**src/rtl/branch_unit.sv**
```systemverilog
// branch_unit: two-stage branch resolution pipeline.
//   S0 holds the accepted operands; the branch outcome is computed
//   combinationally from S0 and captured in S1, which drives out_*.
//   Optional: define BRANCH_UNIT_STATS_EN to add a saturating
//   mispredict counter on stat_mispredicts.
module branch_unit (
    input  logic        clk,
    input  logic        rst_n,
    input  logic        in_valid,
    output logic        in_ready,
    input  logic [31:0] in_rs1,
    input  logic [31:0] in_rs2,
    input  logic [2:0]  in_params,
    input  logic [31:0] in_pc,
    input  logic [31:0] in_offset,
    input  logic        in_pred_taken,
    input  logic [3:0]  in_tag,
    input  logic        flush,
    output logic        out_valid,
    input  logic        out_ready,
    output logic        out_taken,
    output logic        out_mispredict,
    output logic [31:0] out_target,
`ifdef BRANCH_UNIT_STATS_EN
    output logic [3:0]  out_tag,
    output logic [31:0] stat_mispredicts
`else
    output logic [3:0]  out_tag
`endif
);

    // Occupancy encodes the S0/S1 valid bits directly: {s1, s0}.
    typedef enum logic [1:0] {
        EMPTY   = 2'b00,
        S0_ONLY = 2'b01,
        S1_ONLY = 2'b10,
        FULL    = 2'b11
    } occ_e;

    occ_e        state_q, state_d;
    logic        s0_vld, s1_vld, s1_adv, accept, s1_load;

    // S0 operand register
    logic [31:0] rs1_q, rs2_q, pc_q, off_q;
    logic [2:0]  params_q;
    logic        pred_q;
    logic [3:0]  tag_q;

    // S1 result register
    logic        taken_q, mis_q;
    logic [31:0] tgt_q;
    logic [3:0]  otag_q;

    // Outcome computed from S0
    logic        lt, taken_c;
    logic [31:0] tgt_c;

    assign s0_vld   = state_q[0];
    assign s1_vld   = state_q[1];
    assign s1_adv   = !s1_vld || out_ready;
    assign in_ready = !flush && (!s0_vld || s1_adv);
    assign accept   = in_valid && in_ready;
    assign s1_load  = s0_vld && s1_adv;

    // Occupancy register
    always_ff @(posedge clk or negedge rst_n) begin
        if (!rst_n) state_q <= EMPTY;
        else        state_q <= state_d;
    end

    // Next occupancy: flush wins over everything, including a new accept
    always_comb begin
        logic s0_n, s1_n;
        state_d = state_q;
        s0_n    = accept || (s0_vld && !s1_adv);
        s1_n    = s1_load || (s1_vld && !out_ready);
        if (flush) begin
            s0_n = 1'b0;
            s1_n = 1'b0;
        end
        case ({s1_n, s0_n})
            2'b00:   state_d = EMPTY;
            2'b01:   state_d = S0_ONLY;
            2'b10:   state_d = S1_ONLY;
            default: state_d = FULL;
        endcase
    end

    // Branch condition and target from the S0 operands
    always_comb begin
        lt = params_q[2] ? (rs1_q < rs2_q) : ($signed(rs1_q) < $signed(rs2_q));
        case (params_q[1:0])
            2'b00:   taken_c = (rs1_q == rs2_q);
            2'b01:   taken_c = (rs1_q != rs2_q);
            2'b10:   taken_c = lt;
            default: taken_c = !lt;
        endcase
        tgt_c = taken_c ? (pc_q + off_q) : (pc_q + 32'd4);
    end

    // S0 capture on accept
    always_ff @(posedge clk or negedge rst_n) begin
        if (!rst_n) begin
            rs1_q    <= '0;
            rs2_q    <= '0;
            pc_q     <= '0;
            off_q    <= '0;
            params_q <= '0;
            pred_q   <= 1'b0;
            tag_q    <= '0;
        end else if (accept) begin
            rs1_q    <= in_rs1;
            rs2_q    <= in_rs2;
            pc_q     <= in_pc;
            off_q    <= in_offset;
            params_q <= in_params;
            pred_q   <= in_pred_taken;
            tag_q    <= in_tag;
        end
    end

    // S1 capture when S1 can advance; data only holds while stalled
    always_ff @(posedge clk or negedge rst_n) begin
        if (!rst_n) begin
            taken_q <= 1'b0;
            mis_q   <= 1'b0;
            tgt_q   <= '0;
            otag_q  <= '0;
        end else if (s1_load) begin
            taken_q <= taken_c;
            mis_q   <= taken_c ^ pred_q;
            tgt_q   <= tgt_c;
            otag_q  <= tag_q;
        end
    end

    assign out_valid      = s1_vld;
    assign out_taken      = taken_q;
    assign out_mispredict = mis_q;
    assign out_target     = tgt_q;
    assign out_tag        = otag_q;

`ifdef BRANCH_UNIT_STATS_EN
    logic [31:0] stat_q, stat_d;

    // Saturating count of consumed mispredicted results; flush does not touch it
    always_comb begin
        stat_d = stat_q;
        if (out_valid && out_ready && out_mispredict && stat_q != 32'hFFFF_FFFF)
            stat_d = stat_q + 32'd1;
    end

    // Counter register
    always_ff @(posedge clk or negedge rst_n) begin
        if (!rst_n) stat_q <= '0;
        else        stat_q <= stat_d;
    end

    assign stat_mispredicts = stat_q;
`endif

endmodule

```
**config.mk**
```make
export PLATFORM = asap7
export DESIGN_NAME = branch_unit
export DESIGN_NICKNAME = d
export VERILOG_FILES = /design/src/rtl/branch_unit.sv
export SDC_FILE = /design/constraint.sdc
export NUM_CORES = 1
export LEC_CHECK = 0
export ABC_CLOCK_PERIOD_IN_PS = 800
export CORE_MARGIN = 1.2
export CORE_UTILIZATION = 25
export CORNER = TC
export CTS_BUF_LIST = BUFx8_ASAP7_75t_R
export CTS_CLUSTER_DIAMETER = 5
export DETAILED_ROUTE_END_ITERATION = 12
export DONT_BUFFER_PORTS = 1
export SETUP_SLACK_MARGIN = 5.0
export SYNTH_ARGS = -nofsm -noshare
export SYNTH_HDL_FRONTEND = slang
export SYNTH_SLANG_ARGS = --single-unit
```
**constraint.sdc**
```tcl
# times in ps, capacitances in fF
create_clock -name clk -period 800 [get_ports clk]
set_input_delay 160 -clock clk [delete_from_list [all_inputs] [get_ports clk]]
set_output_delay 160 -clock clk [all_outputs]
set_load 1 [all_outputs]
```
# Yosys cells after proc, flatten, opt, wreduce, memory -nomap -nowiden
# Index checks and enable logic that the tools add are counted.
dict set report totals {
  ff_bits 176
  latch_bits 0
  mem_bits_rw 0
  mem_bits_ro 0
  input_bits 141
  output_inout_bits 40
  wordCells 46
  mem_count 0
}
dict set report classes {
  addsub 2
  mul 0
  div 0
  order_cmp 2
  eq_ne 6
  n_shift 0
  mux 6
  bitwise 1
  n_reduce_logical 17
}
# cell n
set ops {}
lappend ops {{$lt A32 B32 Y1} 2}
lappend ops {{$add A32 B3 Y32 const B} 1}
lappend ops {{$add A32 B32 Y32} 1}
lappend ops {{$eq A32 B32 Y1} 1}
lappend ops {{$mux W32} 1}
lappend ops {{$ne A32 B32 Y1} 1}
lappend ops {{$logic_not A1 Y1} 6}
lappend ops {{$pmux W2 S3} 1}
lappend ops {{$logic_and A1 B1 Y1} 5}
lappend ops {{$eq A2 B1 Y1 const B} 2}
lappend ops {{$eq A2 B2 Y1 const B} 2}
lappend ops {{$logic_not A2 Y1} 2}
lappend ops {{$logic_or A1 B1 Y1} 4}
lappend ops {{$mux W1} 3}
lappend ops {{$pmux W1 S3} 1}
lappend ops {{$xor A1 B1 Y1} 1}

# Logic depth before layout (Yosys ltp)
# Gate-level depths: netlist of run 1.
dict set report logic_depth {
  word_depth 9
  ltp_mapped 13
  depth_no_buf 13
}

# Worst setup path before layout of run 1
# No wires, ideal clock.
dict set report synth_timing {
  path_type {register to register}
  start {register pc_q[6]}
  end {register tgt_q[31] (netlist: out_target[31])}
  setup_ps 8.5
  t_arrival_ps 588.9
  required_time_ps 791.5
  setup_slack_ps 202.6
  path_stages_with_launch 13
  n_path_buf 1
  synth_period_minus_slack_ps 597.4
  path_cell_list {DFFASRHQNx1 -> BUFx2 -> OR5x1 -> OR4x1 -> OR3x1 -> OR5x1 -> OR4x1 -> OR4x1 -> OR5x1 -> NOR2x1 -> XNOR2x2 -> OR3x1 -> OA211x2}
}
dict set report synth_via {
  elab_chain_len 2
  word_cells_on_any_way 3
  classes_between {2 x add/sub; 1 x mux}
}
# element line_no
set synth_lines {}
lappend synth_lines {{from (decl)} 44} ;# logic [31:0] rs1_q, rs2_q, pc_q, off_q;
lappend synth_lines {{from (signal assigned)} 114} ;# pc_q <= in_pc;
lappend synth_lines {{$add A32 B3 Y32 or $add A32 B32 Y32 (tied branches)} 98} ;# tgt_c = taken_c ? (pc_q + off_q) : (pc_q + 32'd4);
lappend synth_lines {{$mux W32 *} 98}
lappend synth_lines {{to (signal assigned)} 132} ;# tgt_q <= tgt_c;
lappend synth_lines {{to (decl)} 51} ;# logic [31:0] tgt_q;
# Mark *: on every way between the ends. The rest lies on a longest branch, timed or not.
# A chain may end at the register's enable or synchronous reset.

# Final worst setup path of run 1
dict set report layout_timing {
  start {register pc_q[2]}
  end {register tgt_q[31] (netlist: out_target[31])}
}
# The elaborated chain is that of the path after synthesis.

==> results of run 1 <==
-- cell families (layout without fill, tap and decap cells) --
kind of cell,after synthesis,count (layout),share of synthesized area
compound gates,311,311,0.206
xor+xnor,108,108,0.108
fa+ha+maj,33,33,0.0276
buf+inv,171,139,0.0598
flops,176,176,0.417
other cells,1,176,0.000274
simple gates,319,319,0.181
-- worst register-to-register path: cells and delay by family, from the launching register on --
family | cells | stage delay [ps]
AOI/OAI and AO/OA | 1 | 37
xor gates and xnor gates | 1 | 36
DFF | 1 | 100
and+or+nand+nor | 9 | 479
-- area by class of cell --
class / instances / area, sq um
Sequential cell: 176 / 66.7
Multi-Input combinational cell: 771 / 83.5
Tap cell: 233 / 6.79
Clock buffer: 17 / 2.97
Tie cell: 176 / 7.70
Clock inverter: 15 / 2.39
Inverter: 100 / 4.37
Timing Repair Buffer: 7 / 0.904
Fill cell: 2773 / 458
-- metal layers --
metal  vias to the layer above  global-route usage  part of all wire
M6                           0                   0            0.0017
M4                         106              0.0371              0.13
M7                           -                   0                 0
M3                         527               0.103              0.44
M1                        3814                   -                 -
M5                           4              0.0256             0.053
M2                        5753               0.119              0.37
-- metrics by stage --
step / area (sq um) / power (mW)
6_report: 175 / 0.854
4_1_cts: 175 / 0.863
3_5_place_dp: 170 / 0.668
2_1_floorplan: 167 / 0.636
5_1_grt: 175 / 0.889
3_3_place_gp: 170 / 0.665
-- registers in the layout, indices dropped and copies added, names as in the netlist --
signal / flops
rs2_q: 32
state_q: 2
pc_q: 32
out_target: 32
off_q: 32
rs1_q: 32
out_tag: 4
tag_q: 4
params_q: 3
out_taken: 1
pred_q: 1
out_mispredict: 1
-- power breakdown --
group / switching (mW) / total (mW) / internal [mW]
Sequential: 0.0609 / 0.342 / 0.281
Combinational: 0.147 / 0.317 / 0.171
Clock: 0.111 / 0.194 / 0.0835
-- path summary, 6_finish.rpt --
kind | slack, ps | to | cells after the start
hold reg to reg | 57 | out_target[14] | 1
setup / recovery | 138 | out_target[31] | 11
max in group asynchronous | 633 | out_target[18] | 0
min in group asynchronous | 64 | rs2_q[22] | 0
hold / removal | 57 | out_target[14] | 1
setup reg to reg | 138 | out_target[31] | 11
-- layout by cell type, fill, tap and decap left out, types with 17 or more instances in the layout --
cell type    Yosys  routed
AO21x1         159     159
AOI21x1         25      25
BUFx8            0      17
DFFASRHQNx1    176     176
INVx1          100     101
MAJx2           32      32
NAND2x1         61      61
NOR2x1         141     141
OA211x2         31      31
OA21x2          38      38
OAI21x1         20      20
OR2x2           32      32
OR3x1           23      23
TIEHIx1          1     176
XNOR2x2         69      69
XOR2x2          39      39
==> impl_metrics.tcl, run 1 <==
set metrics [dict create \
    outcome "finished, violations left" \
    violations "max-slew violations" \
    drive_above_1_share 0.241 \
    worst_slew_pin_slew_ps 327 \
    die_h_microns 27.7 \
    place_congestion 0.538 \
    cp_max_fo 11 \
    pre_cts_ws_ps 150 \
    syn_inst 1119 \
    critPathTopFamily "simple AND/OR/NAND/NOR gates" \
    dpl.cell_count 1463 \
    cts_resized 0 \
    tns_ps 0 \
    slowest_stage "DFFASRHQNx1" \
    synthTopCellsByArea "DFFASRHQNx1 (42%), AO21x1 (8.7%), NOR2x1 (7.7%), XNOR2x2 (6.9%), XOR2x2 (3.9%)" \
    drc 0 \
    ys_types 35 \
    insertion_delay_ps 74 \
    max_freq_ghz 1.51 \
    clock_path_buffers 2 \
    cts.hold.buffers_added 0 \
    endpoint_kind "register" \
    post-route-util 0.277 \
    path_buf_inv 0 \
    r2r-start "pc_q[2]" \
    ios 181 \
    arrival_ps 723 \
    synth_common_cells "DFFASRHQNx1 (176), AO21x1 (159), NOR2x1 (141)" \
    final.period_utilization 0.828 \
    synth_area_sq_um 160 \
    drv_slew 16 \
    core_sq_um 633 \
    ant_nets 0 \
    yosysMostFrequentCell "DFFASRHQNx1" \
    globalRouteOverflowTotal 0 \
    grt_pass1_vias 9423 \
    grt_max_degree 177 \
    hp-start "out_target[14]" \
    cts_made_buffers 17 \
    timing.final.ws_setup_ps 138 \
    via_count 10200 \
    crit_start "pc_q[2]" \
    cts_tree "built" \
    synth_top_area_frac 0.417 \
    crit_type "register to register" \
    cts.htree.levels 4 \
    cp_cell_sequence "OR5x1 > OR4x1 > OR3x1 > OR5x1 > OR4x1 > OR4x1 > OR5x1 > NOR2x1 > XNOR2x2 > OR3x1 > OA211x2" \
    area_growth_syn_to_layout_pct 9.72 \
    cp.required_ps 861 \
    cpPeakStageDelay_ps 100 \
    fin_worst_skew_ps 9.66 \
    initial_core_util 0.252 \
    m2_length_microns 1330 \
    ys.warnings.count 1 \
    ys_seq_area_frac 0.417 \
    cts_setup_buffers 0 \
    vias_per_cell 6.83 \
    grt_usage 0.0573 \
    fp.dieW_microns 27.7 \
    min_path_type "register to register" \
    final_nets 1391 \
    max_slew_margin -0.0223 \
    rows 93 \
    cts.sinks 176 \
    wl_m3_microns 1600 \
    syn_avg_cell_area_sq_um 0.143 \
    totalWireLength_microns 3600 \
    dieArea_sq_um 766 \
    synth-seq-cells 176 \
    ir_drop_mv 1.20 \
    powerDensity_nw_per_um2 4870 \
    hold_viol 0 \
    numPortBuffers 0 \
    rsz0062_at_grt "false" \
    clkTransAtPathRegs_ps 20 \
    grt_pass1_wl_microns 5410 \
    dp_hpwl_microns 2700 \
    clock_tree.root_cell "BUFx8" \
    synthFlopType "DFFASRHQNx1" \
    cap_violations 0 \
    min_period_ps 662 \
    fin_cells 1495 \
    p_leak_nw 105 \
    finalSetupViolCount 0 \
    dr.first_iter.drc_count 231 \
    synth_top_area_cell "DFFASRHQNx1" \
    cp-start-kind "register" \
    diodes 0 \
    wl_m4_microns 478 \
    timing.hold.ws_ps 57.5 \
    dr.pass1.iters 4 \
    wl_per_cell_microns 2.41 \
    async_flop_share 1.00 \
]
(Power assumes the default switching activity.)
==> run 2: changes to the inputs <==
--- a/config.mk
+++ b/config.mk
@@ -5,7 +5,8 @@
 export SDC_FILE = /design/constraint.sdc
 export NUM_CORES = 1
 export LEC_CHECK = 0
-export ABC_CLOCK_PERIOD_IN_PS = 800
+export ABC_AREA = 1
+export ABC_CLOCK_PERIOD_IN_PS = 640
 export CORE_MARGIN = 1.2
 export CORE_UTILIZATION = 25
 export CORNER = TC
==> constraint.sdc (replaced) <==
# times in ps, capacitances in fF
create_clock -name clk -period 640 [get_ports clk]
set_input_delay 128 -clock clk [delete_from_list [all_inputs] [get_ports clk]]
set_output_delay 128 -clock clk [all_outputs]
set_load 1 [all_outputs]
==> run 2 against run 1 <==
- the flow now finishes without violations
- clock skew increased by 0.58 ps
- wire length increased by 2.1%
- die area increased by 5.3%
- sequential share of layout area decreased by 2.0 points
- sequential cell count unchanged
- cell count increased by 10%
- synthesized cell count increased by 12%
- sequential power increased by 18%
- critical path depth increased by 1
- register-to-register slack improved by 47 ps
- critical path type unchanged
- largest cell class unchanged
==> impl_metrics.tcl, run 2 <==
set metrics [dict create \
    outcome "completed" \
    synth-seq-cells 176 \
    max_slew_margin 0.101 \
    place_congestion 0.548 \
    fin_worst_skew_ps 10.2 \
    min_period_ps 455 \
    drv_slew 0 \
    diodes 0 \
    synth_top_area_cell "DFFASRHQNx1" \
    finalSetupViolCount 0 \
    dpl.cell_count 1620 \
    async_flop_share 1.00 \
    dr.first_iter.drc_count 235 \
    final.period_utilization 0.711 \
    tns_ps 0 \
    dieArea_sq_um 807 \
    max_freq_ghz 2.20 \
    final_cell_mix "NOR2x1 (259), DFFASRHQNx1 (176), TIEHIx1 (176)" \
    syn_inst 1255 \
    cts.hold.buffers_added 0 \
    grt_pass1_wl_microns 5550 \
    globalRouteOverflowTotal 0 \
    cts.sinks 176 \
    synth_common_cells "NOR2x1 (259), DFFASRHQNx1 (176), AO21x1 (165)" \
    yosysMostFrequentCell "NOR2x1" \
    cts_resized 0 \
    ant_nets 0 \
    hold_viol 0 \
    synth_area_sq_um 169 \
    clock_tree.root_cell "BUFx8" \
    rows 95 \
    grt_usage 0.0563 \
    design_power_total_mw 1.11 \
    ir_drop_mv 1.97 \
    synthFlopType "DFFASRHQNx1" \
    die_h_microns 28.4 \
    clkTransAtPathRegs_ps 21 \
    ios 181 \
    synth_compound_area_frac 0.202 \
    via_count 10300 \
    area_growth_syn_to_layout_pct 9.47 \
    yosys.area_share.adder 0.00276 \
    crit_type "register to register" \
    cts_made_buffers 17 \
    final_area_sq_um 185 \
    insertion_delay_ps 75 \
    p_leak_nw 109 \
    clock_path_buffers 2 \
    post_dp_cell_area_sq_um 180 \
    totalWireLength_microns 3680 \
    worst_slew_pin_slew_ps 288 \
    dp_hpwl_microns 2890 \
    grt_pass1_vias 9847 \
    ys_seq_area_frac 0.395 \
    cp.required_ps 691 \
    fp.dieW_microns 28.4 \
    ys.warnings.count 1 \
    drive_above_1_share 0.162 \
    final_nets 1543 \
    cts_setup_buffers 0 \
    synth_top_area_frac 0.395 \
    vias_per_cell 6.26 \
    initial_core_util 0.254 \
    fin_cells 1651 \
    cts.htree.levels 4 \
    core_sq_um 665 \
    powerDensity_nw_per_um2 6020 \
    synth-xor-area-share 0.0999 \
    arrival_ps 506 \
    numPortBuffers 0 \
    ys_types 38 \
    endpoint_kind "register" \
    drc 0 \
    wl_per_cell_microns 2.23 \
    min_path_type "input pin to asynchronous set/reset pin" \
    cp_max_fo 27 \
    rsz0062_at_grt "false" \
    synth_comb_area_leader "simple AND/OR/NAND/NOR gates" \
    grt_max_degree 177 \
    synth_simple_gate_area_frac 0.233 \
    cts_tree "built" \
    dr.pass1.iters 4 \
    final_common_cell "NOR2x1" \
    syn_avg_cell_area_sq_um 0.135 \
    synthTopCellsByArea "DFFASRHQNx1 (39%), NOR2x1 (13%), AO21x1 (8.5%), XOR2x2 (7.8%), AOI21x1 (5.9%)" \
    cp-start-kind "register" \
    cap_violations 0 \
]
## run 2: cell types whose count changed after synthesis, sizes merged, moves of 17 or more
| cell | previous run | this run |
|---|---|---|
| AND2 | 13 | 34 |
| NAND2 | 61 | 96 |
| OR3 | 23 | 3 |
| XNOR2 | 69 | 20 |
| NOR2 | 141 | 263 |
| OA21 | 38 | 21 |
| OA211 | 31 | 2 |
| XOR2 | 39 | 85 |
| INV | 100 | 146 |
| AOI21 | 25 | 85 |
| OR2 | 32 | 11 |
| MAJ | 32 | 2 |
| OAI21 | 20 | 61 |
## run 2: metrics by stage
| step | setup WS, ps | util | hold WS (ps) |
|---|---|---|---|
| after floorplan | 275 | - | 71.4 |
| after global placement | 180 | 0.270 | 75.5 |
| after detailed placement | 179 | 0.270 | 75.3 |
| after CTS | 180 | 0.278 | 27.5 |
| after global routing | 162 | 0.278 | 21.8 |
| final | 185 | 0.278 | 31.0 |
## run 2: worst paths after layout
kind / from / to / slack (ps) / cells past startpoint
setup / recovery: rs2_q[15] / out_target[29] / 185 / 12
hold / removal: rst_n / rs1_q[5] / 31 / 0
setup reg to reg: rs2_q[15] / out_target[29] / 185 / 12
hold reg to reg: state_q[0] / state_q[1] / 73 / 2
max in group asynchronous: rst_n / off_q[17] / 518 / 0
min in group clk: in_rs1[11] / rs1_q[11] / 55 / 1
## run 2: power by group
group	internal (mW)	leakage [nW]	switching, mW
registers	0.347	30.4	0.0585
clock network	0.104	5.97	0.139
logic	0.207	72.5	0.259
## run 2: kinds of logic after synthesis
group,Yosys count
AOI/OAI and AO/OA,336
xor gates and xnor gates,105
adders and majority gates,3
buffers and inverters,203
DFF,176
other,1
and+or+nand+nor,431
## run 2: layer usage
| metal | routed length (microns) | track usage | share of wire |
|---|---|---|---|
| M2 | 1330 | 0.114 | 0.36 |
| M3 | 1710 | 0.107 | 0.47 |
| M4 | 413 | 0.0332 | 0.11 |
| M5 | 223 | 0.0244 | 0.061 |
| M6 | 0 | 0 | 0 |
| M7 | 0 | 0 | 0 |
## run 2: cell type report
class | instances | area, sq um
Inverter | 146 | 6.47
Tie cell | 176 | 7.70
Timing Repair Buffer | 9 | 1.08
Clock inverter | 14 | 2.36
Clock buffer | 17 | 2.97
Multi-Input combinational cell | 875 | 90.8
Sequential cell | 176 | 66.7
Tap cell | 238 | 6.94
Fill cell | 2941 | 480
## run 2: critical path: stages, from the launching register on
cell	delay [ps]
DFFASRHQNx1	74
XOR2x2	44
NOR2x1	18
NAND3x1	21
NOR2x1	21
AOI21x1	18
OAI21x1	17
AOI21x1	16
AOI21x1	16
XOR2x2	96
BUFx3	54
AOI21x1	14
AOI21x1	17
